**src/rtl/vga_pixel_out_if.sv**
```systemverilog
// Pixel-fetch port between the VGA output stage and the frame-buffer read FIFO.
// The master side is the pixel reader; the slave side is the FIFO.
interface vga_pixel_out_if;
    logic        fifo_empty;
    logic        fifo_rd_en;
    logic [15:0] fifo_rd_data;

    modport master (
        input  fifo_empty,
        input  fifo_rd_data,
        output fifo_rd_en
    );

    modport slave (
        output fifo_empty,
        output fifo_rd_data,
        input  fifo_rd_en
    );
endinterface

```
**src/rtl/vga_pixel_out.sv**
```systemverilog
// VGA output stage: 640x480@60 timing generator, two-stage pixel pipeline from the
// read FIFO, and sticky underflow detection with a substitute colour.
module vga_pixel_out #(
    parameter int          H_SYNC   = 96,
    parameter int          H_BACK   = 48,
    parameter int          H_ACTIVE = 640,
    parameter int          H_FRONT  = 16,
    parameter int          V_SYNC   = 2,
    parameter int          V_BACK   = 33,
    parameter int          V_ACTIVE = 480,
    parameter int          V_FRONT  = 10,
    parameter logic [15:0] UF_COLOR = 16'hF800
) (
    input  logic               clk,
    input  logic               rst_n,
    input  logic               en,
    vga_pixel_out_if.master    fifo,
    input  logic               clr_underflow,
    output logic               vga_hs,
    output logic               vga_vs,
    output logic               vga_de,
    output logic [15:0]        rgb,
    output logic               frame_start,
    output logic               underflow
);

    localparam int H_TOTAL = H_SYNC + H_BACK + H_ACTIVE + H_FRONT;
    localparam int V_TOTAL = V_SYNC + V_BACK + V_ACTIVE + V_FRONT;

    localparam logic [9:0] H_LAST     = 10'(H_TOTAL - 1);
    localparam logic [9:0] V_LAST     = 10'(V_TOTAL - 1);
    localparam logic [9:0] H_SYNC_END = 10'(H_SYNC);
    localparam logic [9:0] V_SYNC_END = 10'(V_SYNC);
    localparam logic [9:0] H_DE_BEG   = 10'(H_SYNC + H_BACK);
    localparam logic [9:0] H_DE_END   = 10'(H_SYNC + H_BACK + H_ACTIVE);
    localparam logic [9:0] V_DE_BEG   = 10'(V_SYNC + V_BACK);
    localparam logic [9:0] V_DE_END   = 10'(V_SYNC + V_BACK + V_ACTIVE);

    logic [9:0]  h_cnt_r;
    logic [9:0]  v_cnt_r;

    logic        hs0_s;
    logic        vs0_s;
    logic        de0_s;
    logic        miss0_s;
    logic        rd_en_s;

    logic        hs1_r;
    logic        vs1_r;
    logic        de1_r;
    logic        miss1_r;
    logic        vs1_d_r;

    logic [15:0] rgb_s;

    // Pixel/line counters; held at the frame origin while disabled.
    always_ff @(posedge clk or negedge rst_n) begin
        if (!rst_n) begin
            h_cnt_r <= 10'd0;
            v_cnt_r <= 10'd0;
        end else if (!en) begin
            h_cnt_r <= 10'd0;
            v_cnt_r <= 10'd0;
        end else if (h_cnt_r == H_LAST) begin
            h_cnt_r <= 10'd0;
            if (v_cnt_r == V_LAST) begin
                v_cnt_r <= 10'd0;
            end else begin
                v_cnt_r <= v_cnt_r + 10'd1;
            end
        end else begin
            h_cnt_r <= h_cnt_r + 10'd1;
        end
    end

    // Stage-0 timing decode; everything is forced inactive while disabled so a
    // dropped enable cannot stretch a sync pulse or issue a read.
    always_comb begin
        hs0_s   = 1'b0;
        vs0_s   = 1'b0;
        de0_s   = 1'b0;
        if (en) begin
            hs0_s = (h_cnt_r < H_SYNC_END);
            vs0_s = (v_cnt_r < V_SYNC_END);
            de0_s = (h_cnt_r >= H_DE_BEG) && (h_cnt_r < H_DE_END) &&
                    (v_cnt_r >= V_DE_BEG) && (v_cnt_r < V_DE_END);
        end else begin
            hs0_s = 1'b0;
            vs0_s = 1'b0;
            de0_s = 1'b0;
        end
        miss0_s = de0_s & fifo.fifo_empty;
        rd_en_s = de0_s & ~fifo.fifo_empty;
    end

    assign fifo.fifo_rd_en = rd_en_s;

    // Stage 1: timing flags aligned with the cycle in which the FIFO returns data.
    always_ff @(posedge clk or negedge rst_n) begin
        if (!rst_n) begin
            hs1_r   <= 1'b0;
            vs1_r   <= 1'b0;
            de1_r   <= 1'b0;
            miss1_r <= 1'b0;
            vs1_d_r <= 1'b0;
        end else begin
            hs1_r   <= hs0_s;
            vs1_r   <= vs0_s;
            de1_r   <= de0_s;
            miss1_r <= miss0_s;
            vs1_d_r <= vs1_r;
        end
    end

    // Pixel select: a missed slot shows the underflow colour, blanking shows black.
    always_comb begin
        rgb_s = 16'h0000;
        if (de1_r) begin
            if (miss1_r) begin
                rgb_s = UF_COLOR;
            end else begin
                rgb_s = fifo.fifo_rd_data;
            end
        end else begin
            rgb_s = 16'h0000;
        end
    end

    // Stage 2: registered pins; frame_start coincides with the falling edge of vga_vs.
    always_ff @(posedge clk or negedge rst_n) begin
        if (!rst_n) begin
            vga_hs      <= 1'b1;
            vga_vs      <= 1'b1;
            vga_de      <= 1'b0;
            rgb         <= 16'h0000;
            frame_start <= 1'b0;
        end else begin
            vga_hs      <= ~hs1_r;
            vga_vs      <= ~vs1_r;
            vga_de      <= de1_r;
            rgb         <= rgb_s;
            frame_start <= vs1_r & ~vs1_d_r;
        end
    end

    // Sticky underflow flag; a new miss wins over a simultaneous clear.
    always_ff @(posedge clk or negedge rst_n) begin
        if (!rst_n) begin
            underflow <= 1'b0;
        end else if (miss0_s) begin
            underflow <= 1'b1;
        end else if (clr_underflow) begin
            underflow <= 1'b0;
        end else begin
            underflow <= underflow;
        end
    end

endmodule
```
**src/flat_wrapper.sv**
```systemverilog
// flat-port wrapper written by rule: the top's interface ports become plain ports
module vga_pixel_out_flat 
#(
    parameter int          H_SYNC   = 96,
    parameter int          H_BACK   = 48,
    parameter int          H_ACTIVE = 640,
    parameter int          H_FRONT  = 16,
    parameter int          V_SYNC   = 2,
    parameter int          V_BACK   = 33,
    parameter int          V_ACTIVE = 480,
    parameter int          V_FRONT  = 10,
    parameter logic [15:0] UF_COLOR = 16'hF800
)
  (clk, rst_n, en, clr_underflow, vga_hs, vga_vs, vga_de, rgb, frame_start, underflow, fifo_fifo_empty, fifo_fifo_rd_data, fifo_fifo_rd_en);
  vga_pixel_out_if fifo_i ();
  input  logic clk;
  input  logic rst_n;
  input  logic en;
  input  logic clr_underflow;
  output logic vga_hs;
  output logic vga_vs;
  output logic vga_de;
  output logic [15:0] rgb;
  output logic frame_start;
  output logic underflow;
  input wire logic [$bits(fifo_i.fifo_empty)-1:0] fifo_fifo_empty;
  input wire logic [$bits(fifo_i.fifo_rd_data)-1:0] fifo_fifo_rd_data;
  output wire logic [$bits(fifo_i.fifo_rd_en)-1:0] fifo_fifo_rd_en;
  assign fifo_i.fifo_empty = fifo_fifo_empty;
  assign fifo_i.fifo_rd_data = fifo_fifo_rd_data;
  assign fifo_fifo_rd_en = fifo_i.fifo_rd_en;
  vga_pixel_out #(.H_SYNC(H_SYNC), .H_BACK(H_BACK), .H_ACTIVE(H_ACTIVE), .H_FRONT(H_FRONT), .V_SYNC(V_SYNC), .V_BACK(V_BACK), .V_ACTIVE(V_ACTIVE), .V_FRONT(V_FRONT), .UF_COLOR(UF_COLOR)) u_core (.clk(clk), .rst_n(rst_n), .en(en), .fifo(fifo_i), .clr_underflow(clr_underflow), .vga_hs(vga_hs), .vga_vs(vga_vs), .vga_de(vga_de), .rgb(rgb), .frame_start(frame_start), .underflow(underflow));
endmodule
```
**config.mk**
```make
export PLATFORM = ihp-sg13g2
export DESIGN_NAME = vga_pixel_out_flat
export DESIGN_NICKNAME = d
export VERILOG_FILES = /design/src/rtl/vga_pixel_out_if.sv /design/src/rtl/vga_pixel_out.sv /design/src/flat_wrapper.sv
export SDC_FILE = /design/constraint.sdc
export NUM_CORES = 1
export LEC_CHECK = 0
export ABC_AREA = 1
export ABC_CLOCK_PERIOD_IN_PS = 1100
export BUFFER_PORTS_ARGS = -buffer_cell sg13g2_buf_4
export CORE_UTILIZATION = 55
export CTS_BUF_LIST = sg13g2_buf_2 sg13g2_buf_4 sg13g2_buf_8
export DETAILED_ROUTE_END_ITERATION = 10
export PLACE_DENSITY = 0.91
export SLEW_MARGIN = 5
export SYNTH_ARGS = -nofsm -noshare
export SYNTH_HDL_FRONTEND = slang
export SYNTH_SLANG_ARGS = --single-unit
```
**constraint.sdc**
```tcl
create_clock -name clk -period 1.1 [get_ports clk]
set_input_delay 0.11 -clock clk [delete_from_list [all_inputs] [get_ports clk]]
set_output_delay 0.11 -clock clk [all_outputs]
set_load 0.05 [all_outputs]
```
* After elaboration in Yosys (flattened, before gate mapping) *
Index checks and enable logic that the tools add are counted.

cells by class
  $mul = 0
  multiplexer cells = 12
  shift-type cells = 0
  divide/modulo/power cells = 0
  bitwise logic cells = 7
  equal/unequal tests = 3
  reductions and logical operators = 4
  $add $sub $neg = 2
  magnitude comparators = 6

operators by type and width
  cell                   count
  $mux 10                5
  $mux 16                2
  $add 10x1->10 const B  2
  $eq 10x10->1 const B   2
  $lt 10x10->1 const B   2
  $ge 10x6->1 const B    1
  $ge 10x8->1 const B    1
  $lt 10x2->1 const B    1
  $lt 10x7->1 const B    1
  $mux 1                 5
  $not 1->1              4
  $and 1x1->1            3
  $logic_and 1x1->1      3
  $ne 2x1->1 const B     1
  $reduce_bool 2->1      1

word-level totals
  register bits after elaboration = 46
  bits in latches = 0
  word-level logic and storage cells = 47
  output and inout bits = 22
  memories = 0
  bits in writable memories = 0
  bits of input ports = 21
  bits in read-only memories = 0

* Logic depth before layout (Yosys ltp) *
Gate-level depths: netlist of the first run.

  word-level depth = 7
  mapped depth = 8
  gate-level depth less buffers = 8

* Least setup slack after synthesis of the first run *
OpenSTA, ideal clock, no wires.

  kind = register to output
  start = reg u_core.v_cnt_r[0]
  end = out fifo_fifo_rd_en
  setup slack = -49 ps
  buffers on the path = 0
  arrival = 1039 ps
  data required time = 990 ps
  stages on the path, launching flop included = 7
  cell sequence = dfrbpq_1 -> nand2_2 -> nand2_1 -> nor2_1 -> nor2_1 -> nand3b_1 -> nor3_1

between the ends
  cells in the longest elaborated chain, start to end = 5
  elaborated cells on any way between the ends = 6
  classes of those cells = order compare: 2; mux: 1; bitwise: 1; reduce/logical: 2

RTL lines
  element                 RTL line             text
  start, declared         vga_pixel_out.sv:40  logic [9:0] v_cnt_r;
  start signal, assigned  vga_pixel_out.sv:69  v_cnt_r <= v_cnt_r + 10'd1;
  $ge 10x6->1             vga_pixel_out.sv:86  (v_cnt_r >= V_DE_BEG) && (v_cnt_r < V_DE_END);
  $logic_and 1x1->1       vga_pixel_out.sv:85  de0_s = (h_cnt_r >= H_DE_BEG) && (h_cnt_r < H_DE_END) &&
  $logic_and 1x1->1 *     vga_pixel_out.sv:86
  $mux 1 *                vga_pixel_out.sv:82  if (en) begin
  $and 1x1->1 *           vga_pixel_out.sv:93  rd_en_s = de0_s & ~fifo.fifo_empty;
  end, declared           flat_wrapper.sv:28   output wire logic [$bits(fifo_i.fifo_rd_en)-1:0] fifo_fifo_rd_en;

Mark *: on every way between the ends. The rest lies on a longest branch, timed or not.

* Worst setup path after layout of the first run *
  start = reg u_core.v_cnt_r[8]
  end = out fifo_fifo_rd_en

The elaborated chain is that of the path after synthesis.

==> results of run 1 <==
[worst reg2reg max path, stage delays in order (launching register included)]
cell      delay, ns
dfrbpq_2       0.21
inv_1          0.05
nand2_1        0.09
nor2_2         0.10
nor2_2         0.05
nand3b_1       0.14
buf_1          0.10
buf_1          0.07
buf_1          0.06
buf_1          0.06
buf_1          0.06
buf_1          0.07
nor2_2         0.05
[Yosys cell counts, types with 3 or more instances]
| library cell | n |
|---|---|
| a21oi_1 | 14 |
| buf_1 | 3 |
| dfrbpq_1 | 46 |
| inv_1 | 33 |
| nand2_1 | 30 |
| nand2_2 | 3 |
| nand2b_1 | 5 |
| nand3_1 | 11 |
| nand4_1 | 3 |
| nor2_1 | 25 |
| nor2b_1 | 14 |
| nor3_1 | 14 |
| o21ai_1 | 5 |
[flip-flops by register name (all words and copies together) (netlist names)]
name,flops
u_core.vga_de,1
u_core.frame_start,1
u_core.miss1_r,1
u_core.de1_r,1
u_core.vga_vs,1
u_core.rgb,16
u_core.vga_hs,1
u_core.h_cnt_r,10
u_core.hs1_r,1
u_core.vs1_d_r,1
u_core.vs1_r,1
u_core.v_cnt_r,10
u_core.underflow,1
[kinds of logic after synthesis]
group                  after synthesis  share of synthesized area [%]
AND/OR/NAND/NOR                    114                           26.7
flip-flops                          46                           61.6
buffers and inverters               37                           5.80
AO/OA/AOI/OAI                       21                           5.36
multiplexers                         1                          0.496
[stage by stage]
| stage | total power [uW] | instances | setup slack [ns] | utilization (%) |
|---|---|---|---|---|
| finish | 3110 | 308 | -0.175 | 74.4 |
| global placement | 2460 | 267 | 0.126 | 67.1 |
| floorplan | 2380 | 219 | 0.149 | - |
| detailed placement | 2460 | 267 | 0.0999 | 67.1 |
| global route | 3210 | 308 | -0.271 | 74.4 |
| CTS | 3110 | 302 | -0.0662 | 72.8 |
[final timing paths]
kind	start	to	cells past startpoint
max in group asynchronous	rst_n	u_core.frame_start$_DFF_PN0_	3
max	u_core.v_cnt_r[8]$_DFFE_PN0P_	fifo_fifo_rd_en	7
max reg2reg	u_core.v_cnt_r[4]$_DFFE_PN0P_	u_core.de1_r$_DFF_PN0_	12
min in group asynchronous	rst_n	u_core.rgb[1]$_DFF_PN0_	1
min	fifo_fifo_rd_data[4]	u_core.rgb[4]$_DFF_PN0_	2
min reg2reg	u_core.hs1_r$_DFF_PN0_	u_core.vga_hs$_DFF_PN1_	0
[power by group]
part | switching (uW) | total, uW | internal (uW)
sequential | 10.0 | 2290 | 2280
combinational | 78.5 | 154 | 75.5
clock | 359 | 665 | 306
total | 447 | 3110 | 2670
[layout make-up]
cell class	count	area, um^2	share of cell area [%]
Clock buffer	9	131	2.73
Clock inverter	2	10.9	0.227
Inverter	34	205	4.28
Multi-Input combinational cell	136	1260	26.3
Sequential cell	46	2270	47.4
Timing Repair Buffer	81	911	19.0
[repair_timing]
action,in CTS,in global routing
setup buffers,24,10
resized for setup,18,17
setup endpoints to repair,1,13
pin swaps,6,11
[metal layers]
metal,GRT usage [%],share of wire (%),wire length (um)
Metal5,0,0,0
Metal4,0.491,9.0,677
Metal3,10.9,40,3020
Metal2,20.3,51,3810
==> flow_metrics.py, run 1 <==
metrics = {
    "drt": {
        "wirelength_um": 7500,
        "final_antenna_net_count": 0,
        "drt_iter0_markers": 113,
        "drt-wirelength-per-cell_um": 24.4,
        "num_vias": 1791,
        "drc_errors": 0,
        "dr.pass1.iters": 4,
        "vias_per_cell": 5.81,
    },
    "run_status": {
        "status": "complete, but fails checks",
        "violations": "negative setup slack",
    },
    "sta": {
        "fin_crit_sh_pct": 116,
        "fin_skew_ns": 0.00660,
        "final-setup-viol-count": 6,
        "tns_ns": -0.507,
        "drv_fanout": 0,
        "finalHoldViolCount": 0,
        "finalWorstSetupSlack_ns": -0.175,
        "slew_headroom_pct": 90.9,
        "period_needed_ns": 1.27,
        "max_freq_mhz": 784,
        "rsz0062_at_grt": "yes",
        "final_max_slew_viol_count": 0,
        "timing.hold.ws_ns": 0.0294,
        "tightest_slew_ns": 0.229,
    },
    "synthesis": {
        "yosysWarnings": 1,
        "ys_ff_latch": 46,
        "synth_area_leaders": "dfrbpq_1 62%, nand2_1 6.0%, nor2_1 5.0%, inv_1 4.9%, a21oi_1 3.5%",
        "syn_inst": 219,
        "yosysTopAreaCell": "dfrbpq_1",
        "syn-num-nets": 240,
        "yosysTopAreaCellShare_pct": 61.6,
        "synth_cell_types": 22,
        "synthFlopType": "dfrbpq_1",
        "yosysSeqAreaShare_pct": 61.6,
        "postSynthAreaPerCell_um2": 16.7,
        "synth_area_um2": 3660,
    },
    "power": {
        "vdd_drop_max_uv": 6160,
        "power.density_nw_per_um2": 650,
        "leakage_uw": 0.144,
    },
    "critical_path": {
        "crit_family": "simple AND/OR/NAND/NOR gates",
        "crit_type": "register to output port",
        "cpPeakStageDelay_ns": 0.20,
        "arrival_ns": 1.16,
        "start_kind": "register",
        "critPathBufInv": 3,
        "crit_path_end_kind": "output port",
        "path_cells": "inv_2, nand4_1, nand2_1, buf_1, nand3_1, nor3_2, buf_8",
        "rrSetupSlack_ns": -0.13,
        "path_max_fanout": 2,
        "critPathSlowestCell": "dfrbpq_2",
        "worstPathRequired_ns": 0.99,
    },
    "floorplanning": {
        "pin_count": 43,
        "start_util_pct": 56.8,
        "fp.dieH_um": 117,
        "dieArea_um2": 13600,
        "rows": 21,
        "die_w_um": 117,
        "core_um2": 6440,
        "num_tap_cells": 0,
    },
    "global_route": {
        "gr-total-overflow": 0,
        "antenna_found_initial": 0,
        "grt_util_all_layers_pct": 7.58,
        "grt_max_degree": 9,
        "grt_pass1_vias": 1716,
        "grt_pass1_wl_um": 11300,
    },
    "clocking": {
        "cts.clk_slew.worst_paths_ns": 0.05,
        "clock-root-buffer": "buf_4",
        "cts_inserted_buffers": 9,
        "cts_tree": "done",
        "cts_hold_buf": 0,
        "clock-sinks": 46,
        "clk_latency_ns": 0.23,
        "htree_num_levels": 3,
        "clock_path_buffers": 2,
    },
    "finish": {
        "num_antenna_cells": 0,
        "drive_gt1_share_pct": 31.5,
        "layout.cells.most_common": "buf_4",
        "nets": 329,
        "fin_area_um2": 4790,
        "n_fill_cell": 245,
        "final_cell_mix": "50 x buf_4, 37 x dfrbpq_1, 34 x buf_1",
        "syn_to_final_growth_pct": 30.9,
    },
    "placed_design": {
        "port_buffers": 42,
        "gp_congestion": 0.550,
        "dp_hpwl_um": 4960,
        "place_area_um2": 4320,
    },
    "run": {
        "maxCapViolCount": 0,
    },
    "hold_path": {
        "hold_path.class": "input port to register",
    },
}
Note: power is estimated with default switching activity, not from simulation.
==> inputs of run 2 (changes only) <==
--- a/config.mk
+++ b/config.mk
@@ -5,13 +5,13 @@
 export SDC_FILE = /design/constraint.sdc
 export NUM_CORES = 1
 export LEC_CHECK = 0
-export ABC_AREA = 1
 export ABC_CLOCK_PERIOD_IN_PS = 1100
 export BUFFER_PORTS_ARGS = -buffer_cell sg13g2_buf_4
 export CORE_UTILIZATION = 55
 export CTS_BUF_LIST = sg13g2_buf_2 sg13g2_buf_4 sg13g2_buf_8
 export DETAILED_ROUTE_END_ITERATION = 10
 export PLACE_DENSITY = 0.91
+export RECOVER_POWER = 100
 export SLEW_MARGIN = 5
 export SYNTH_ARGS = -nofsm -noshare
 export SYNTH_HDL_FRONTEND = slang
==> run 2 against run 1 <==
The flow still finishes with violations (negative setup slack). Wire length shrank 5.7%. Final area fell by 3.6%. Core utilization rose by 2.7 points. Global-route usage down 0.28 points. Worst hold slack about the same. First-iteration DRC count is 2.7% lower. Flip-flop and latch count did not move. Die area down 3.0%. Area after synthesis decreased by 4.3%. Clock skew increased by 0.0051 ns. Count of clock-buffer cells in the layout increased by 5. Synthesized cell count is 19% lower.
==> flow_metrics.py, run 2 <==
metrics = {
    "finish": {
        "nets": 299,
        "largest_register_ffs": 16,
        "layout.cells.most_common": "buf_1",
        "drive_gt1_share_pct": 20.1,
        "top_register": "u_core.rgb",
        "final_cell_mix": "61 x buf_1, 43 x dfrbpq_1, 28 x buf_4",
        "post-route-util_pct": 77.1,
        "n_fill_cell": 220,
        "largestRegisters": "u_core.rgb x16, u_core.h_cnt_r x10, u_core.v_cnt_r x10",
        "num_antenna_cells": 0,
        "syn_to_final_growth_pct": 31.8,
    },
    "drt": {
        "drc_errors": 0,
        "vias_per_cell": 5.87,
        "final_antenna_net_count": 0,
        "wirelength_um": 7080,
        "dr.pass1.iters": 4,
        "drt-wirelength-per-cell_um": 25.0,
        "drt_iter0_markers": 110,
        "num_vias": 1661,
    },
    "floorplanning": {
        "fp.dieH_um": 115,
        "die_w_um": 115,
        "num_tap_cells": 0,
        "dieArea_um2": 13200,
        "rows": 20,
        "core_um2": 5990,
        "start_util_pct": 58.5,
        "pin_count": 43,
    },
    "power": {
        "p_clk_share_pct": 24.3,
        "intPower_uw": 2720,
        "leakage_uw": 0.123,
        "p_switching_uw": 445,
        "swShare_pct": 14.0,
        "p_comb_share_pct": 3.9,
        "power.density_nw_per_um2": 686,
        "vdd_drop_max_uv": 3520,
        "seqPwrFrac_pct": 71.8,
    },
    "sta": {
        "drv_fanout": 0,
        "fin_crit_sh_pct": 125,
        "max_freq_mhz": 725,
        "final-setup-viol-count": 16,
        "rsz0062_at_grt": "yes",
        "slew_headroom_pct": 90.4,
        "final_max_slew_viol_count": 0,
        "timing.hold.ws_ns": 0.0294,
        "finalWorstSetupSlack_ns": -0.280,
        "period_needed_ns": 1.38,
        "tightest_slew_ns": 0.241,
        "fin_skew_ns": 0.0117,
        "finalHoldViolCount": 0,
        "tns_ns": -1.18,
    },
    "synthesis": {
        "yosysMostFrequentCell": "dfrbpq_1",
        "synth_area_um2": 3500,
        "yosysSeqAreaShare_pct": 64.4,
        "postSynthAreaPerCell_um2": 19.8,
        "yosysWarnings": 1,
        "synth_cell_types": 26,
        "netlist_top_cells_count": "46 x dfrbpq_1, 18 x nor2_1, 16 x and2_1",
        "yosysTopAreaCell": "dfrbpq_1",
        "syn-num-nets": 198,
        "synth_area_leaders": "dfrbpq_1 64%, xor2_1 4.6%, and2_1 4.1%, nor2_1 3.7%, nand2_1 2.5%",
        "syn_inst": 177,
        "synthFlopType": "dfrbpq_1",
        "yosysTopAreaCellShare_pct": 64.4,
        "ys_ff_latch": 46,
    },
    "clocking": {
        "htree_num_levels": 3,
        "clock-sinks": 46,
        "cts_inserted_buffers": 9,
        "cts.clk_slew.worst_paths_ns": 0.05,
        "clk_latency_ns": 0.23,
        "cts_tree": "done",
        "clock_path_buffers": 2,
        "clock-root-buffer": "buf_4",
    },
    "run": {
        "maxCapViolCount": 0,
    },
    "global_route": {
        "grt_pass1_vias": 1473,
        "antenna_found_initial": 0,
        "gr-total-overflow": 0,
        "grt_pass1_wl_um": 10100,
        "grt_util_all_layers_pct": 7.30,
        "grt_max_degree": 9,
    },
    "critical_path": {
        "path_max_fanout": 2,
        "arrival_ns": 1.27,
        "crit_path_end_kind": "output port",
        "start_kind": "register",
        "crit_type": "register to output port",
        "worstPathRequired_ns": 0.99,
    },
    "placed_design": {
        "gp_congestion": 0.449,
        "dp_hpwl_um": 4870,
        "port_buffers": 42,
    },
    "hold_path": {
        "hold_path.class": "input port to register",
    },
    "run_status": {
        "violations": "negative setup slack",
        "status": "complete, but fails checks",
    },
}
[run 2: changes by cell type after synthesis, sizes merged, moves of 8 or more]
cell / previous run / this run
inv: 34 / 10
nand2: 33 / 12
and2: 1 / 16
a21oi: 14 / 1
nor2b: 16 / 5
nor3: 16 / 5
xor2: 0 / 11
nor2: 27 / 19
[run 2: power by group through the flow]
stage / Combinational (uW) / Sequential (uW) / Clock (uW)
2_1_floorplan: 25.2 / 2310 / 0
3_3_place_gp: 118 / 2300 / 0
3_5_place_dp: 122 / 2310 / 0
4_1_cts: 123 / 2270 / 779
5_1_grt: 133 / 2270 / 851
6_report: 123 / 2270 / 769
[run 2: critical path: stages, from the launching register on]
cell      delay, ns
dfrbpq_1       0.19
and2_1         0.11
nor3_2         0.10
mux2_1         0.17
a221oi_1       0.18
nor2b_2        0.17
buf_8          0.10
[run 2: cell families after synthesis]
logic type | share of synthesized area (%)
compound gates | 4.77
mux | 0.518
xor+xnor | 5.81
buf+inv | 1.97
simple gates | 22.6
flops | 64.4
[run 2: layer usage]
metal	routed length, um	vias to the layer above	global-route usage, %
Metal2	3870	740	20.6
Metal3	2730	87	9.76
Metal4	482	0	0.258
Metal1	-	834	-
Metal5	0	-	0
[run 2: layout make-up]
type | instances | area, um^2 | area share (%)
inverters | 10 | 54.4 | 1.18
multi-input cells | 119 | 1220 | 26.5
flip-flops and latches | 46 | 2260 | 49.0
clock buffers | 14 | 176 | 3.81
repair buffers | 92 | 893 | 19.3
clock inverters | 2 | 10.9 | 0.236
[run 2: worst paths after layout]
| check | start | end | slack [ns] | depth (start not counted) |
|---|---|---|---|---|
| worst max-delay path | u_core.v_cnt_r[1]$_DFFE_PN0P_ | fifo_fifo_rd_en | -0.28 | 6 |
| worst min-delay path | fifo_fifo_rd_data[0] | u_core.rgb[0]$_DFF_PN0_ | 0.03 | 2 |
| worst max register to register | u_core.h_cnt_r[2]$_DFF_PN0_ | u_core.v_cnt_r[8]$_DFFE_PN0P_ | -0.10 | 7 |
| worst min register to register | u_core.hs1_r$_DFF_PN0_ | u_core.vga_hs$_DFF_PN1_ | 0.20 | 0 |
| max in group asynchronous | rst_n | u_core.vga_vs$_DFF_PN1_ | 0.40 | 3 |
| min in group asynchronous | rst_n | u_core.v_cnt_r[3]$_DFFE_PN0P_ | 0.18 | 1 |
[run 2: what timing repair did]
action / in CTS / in global routing
pin swaps: 4 / 5
endpoints found under the setup margin: 9 / 18
setup buffers: 8 / 4
gates resized for setup: 5 / 15
endpoints found under the hold margin: 0 / 3
hold buffers: 0 / 3
[run 2: stage by stage]
| stage | setup slack (ns) | total power, uW | cell area (um^2) | instances |
|---|---|---|---|---|
| 3_5_place_dp | -0.0397 | 2430 | 4440 | 258 |
| 3_3_place_gp | 0.0391 | 2420 | 4440 | 258 |
| 6_report | -0.280 | 3170 | 4610 | 283 |
| 4_1_cts | -0.284 | 3180 | 4700 | 281 |
| 5_1_grt | -0.383 | 3260 | 4610 | 283 |
| 2_1_floorplan | -0.0477 | 2340 | 3520 | 177 |
==> inputs of run 3 (changes only) <==
--- a/config.mk
+++ b/config.mk
@@ -10,6 +10,7 @@
 export CORE_UTILIZATION = 55
 export CTS_BUF_LIST = sg13g2_buf_2 sg13g2_buf_4 sg13g2_buf_8
 export DETAILED_ROUTE_END_ITERATION = 10
+export MAX_ROUTING_LAYER = Metal4
 export PLACE_DENSITY = 0.91
 export RECOVER_POWER = 100
 export SLEW_MARGIN = 5
==> run 3 against run 2 <==
The run still ends with negative setup slack unresolved. Register-to-register slack hardly changed. Sequential power about the same. Worst setup slack lost 0.0032 ns. Total power up 0.18%. Clock skew is 0.00098 ns higher. Flip-flop and latch count unchanged. Critical path depth stayed put.
==> flow_metrics.py, run 3 (synthesis results as in run 2) <==
metrics = {
    "critical_path": {
        "rrSetupSlack_ns": -0.10,
        "reg2reg_depth": 7,
        "r2r_end": "u_core.v_cnt_r[8]$_DFFE_PN0P_",
        "path_max_fanout": 2,
        "crit_path_end_kind": "output port",
        "worstReg2RegStart": "u_core.h_cnt_r[2]$_DFF_PN0_",
        "arrival_ns": 1.27,
        "start_kind": "register",
        "worstPathRequired_ns": 0.99,
        "crit_type": "register to output port",
    },
    "power": {
        "p_clk_share_pct": 24.4,
        "leakage_uw": 0.124,
        "swShare_pct": 14.3,
        "intPower_uw": 2720,
        "seqPwrFrac_pct": 71.7,
        "power.density_nw_per_um2": 691,
        "p_comb_share_pct": 3.9,
        "p_switching_uw": 452,
        "vdd_drop_max_uv": 3380,
    },
    "finish": {
        "post-route-util_pct": 76.6,
        "num_antenna_cells": 0,
        "drive_gt1_share_pct": 19.9,
        "top_register": "u_core.rgb",
        "n_fill_cell": 219,
        "nets": 297,
        "final_cell_mix": "61 x buf_1, 43 x dfrbpq_1, 28 x buf_4",
        "syn_to_final_growth_pct": 31.1,
        "largestRegisters": "u_core.rgb x16, u_core.h_cnt_r x10, u_core.v_cnt_r x10",
        "layout.cells.most_common": "buf_1",
        "largest_register_ffs": 16,
    },
    "floorplanning": {
        "start_util_pct": 58.5,
        "core_um2": 5990,
        "rows": 20,
        "num_tap_cells": 0,
        "fp.dieH_um": 115,
        "die_w_um": 115,
        "dieArea_um2": 13200,
        "pin_count": 43,
    },
    "drt": {
        "final_antenna_net_count": 0,
        "wirelength_um": 7400,
        "num_vias": 1669,
        "drc_errors": 0,
        "vias_per_cell": 5.94,
        "route.metal3.wl_um": 2750,
        "metal2Wirelength_um": 4090,
        "dr.pass1.iters": 4,
        "route.metal4.wl_um": 560,
        "drt_iter0_markers": 153,
        "drt-wirelength-per-cell_um": 26.3,
    },
    "sta": {
        "fin_crit_sh_pct": 126,
        "final_max_slew_viol_count": 0,
        "drv_fanout": 0,
        "tns_ns": -0.878,
        "finalWorstSetupSlack_ns": -0.283,
        "max_freq_mhz": 723,
        "rsz0062_at_grt": "yes",
        "finalHoldViolCount": 0,
        "tightest_slew_ns": 0.256,
        "slew_headroom_pct": 89.8,
        "fin_skew_ns": 0.0126,
        "period_needed_ns": 1.38,
        "final-setup-viol-count": 15,
        "timing.hold.ws_ns": 0.0235,
    },
    "global_route": {
        "antenna_found_initial": 0,
        "gr-total-overflow": 0,
        "grt_util_all_layers_pct": 10.1,
        "grt_max_degree": 9,
        "grt_pass1_vias": 1484,
        "grt_pass1_wl_um": 10100,
    },
    "run_status": {
        "status": "complete, but fails checks",
        "violations": "negative setup slack",
    },
    "clocking": {
        "cts_tree": "done",
        "clock_path_buffers": 2,
        "cts.clk_slew.worst_paths_ns": 0.05,
        "cts_inserted_buffers": 9,
        "clock-sinks": 46,
        "clock-root-buffer": "buf_4",
        "clk_latency_ns": 0.23,
        "htree_num_levels": 3,
    },
    "hold_path": {
        "hold_path_end": "u_core.rgb[9]$_DFF_PN0_",
        "holdPathStages": 2,
        "hold_path.class": "input port to register",
        "holdCritStartpoint": "fifo_fifo_rd_data[9]",
    },
    "placed_design": {
        "port_buffers": 42,
        "gp_congestion": 0.550,
        "dp_hpwl_um": 4870,
    },
    "run": {
        "maxCapViolCount": 0,
    },
}
-- run 3: changes by cell type in the layout (fill, tap and decap cells not counted) --
cell and delta:
dlygate4sd3_1 -1, buf_2 -1
-- run 3: per-layer routing --
| metal | track usage [%] | part of all wire, % |
|---|---|---|
| Metal5 | - | 0 |
| Metal4 | 0.258 | 7.6 |
| Metal3 | 9.93 | 37 |
| Metal2 | 20.2 | 55 |
-- run 3: power by group through the flow --
stage | combinational (uW) | clock (uW) | sequential, uW
finish | 123 | 775 | 2270
global route | 133 | 849 | 2270
CTS | 123 | 779 | 2270
detailed placement | 122 | 0 | 2310
global placement | 118 | 0 | 2300
floorplan | 25.2 | 0 | 2310
-- run 3: critical path, cell delays in order (launching register included) --
cell,delay (ns)
dfrbpq_1,0.18
or2_1,0.13
nor3_2,0.08
mux2_1,0.17
a221oi_1,0.19
nor2b_2,0.18
buf_8,0.10
-- run 3: stage by stage --
step | cells | setup WS (ns) | area, um^2 | total power [uW]
2_1_floorplan | 177 | -0.0477 | 3520 | 2340
3_3_place_gp | 258 | 0.0391 | 4440 | 2420
3_5_place_dp | 258 | -0.0397 | 4440 | 2430
4_1_cts | 281 | -0.284 | 4700 | 3180
5_1_grt | 281 | -0.392 | 4590 | 3250
6_report | 281 | -0.283 | 4590 | 3170
-- run 3: what timing repair did --
| action | 4_1_cts | 5_1_grt |
|---|---|---|
| setup buffers | 8 | 3 |
| hold buffers | 0 | 2 |
| endpoints found under the setup margin | 9 | 18 |
| gates resized for setup | 5 | 14 |
| pin swaps | 4 | 5 |
| hold endpoints to repair | 0 | 2 |
-- run 3: how the worst max path moves through the flow --
stage                                   from                       endpoint  slack (ns)  depth (start not counted)
2_1_floorplan    u_core.h_cnt_r[1]$_DFF_PN0_  u_core.v_cnt_r[8]$_DFFE_PN0P_       -0.05                          5
3_3_place_gp   u_core.v_cnt_r[2]$_DFFE_PN0P_                fifo_fifo_rd_en        0.04                          6
3_5_place_dp   u_core.v_cnt_r[2]$_DFFE_PN0P_                fifo_fifo_rd_en       -0.04                          6
4_1_cts        u_core.v_cnt_r[3]$_DFFE_PN0P_                fifo_fifo_rd_en       -0.28                          6
5_1_grt        u_core.v_cnt_r[3]$_DFFE_PN0P_                fifo_fifo_rd_en       -0.39                          6
6_report       u_core.v_cnt_r[3]$_DFFE_PN0P_                fifo_fifo_rd_en       -0.28                          6
-- run 3: cell type report --
class	instances	area [um^2]	share of cell area [%]
Sequential cell	46	2260	49.2
Multi-Input combinational cell	119	1220	26.6
Timing Repair Buffer	90	867	18.9
Clock buffer	14	176	3.84
Inverter	10	54.4	1.19
Clock inverter	2	10.9	0.237
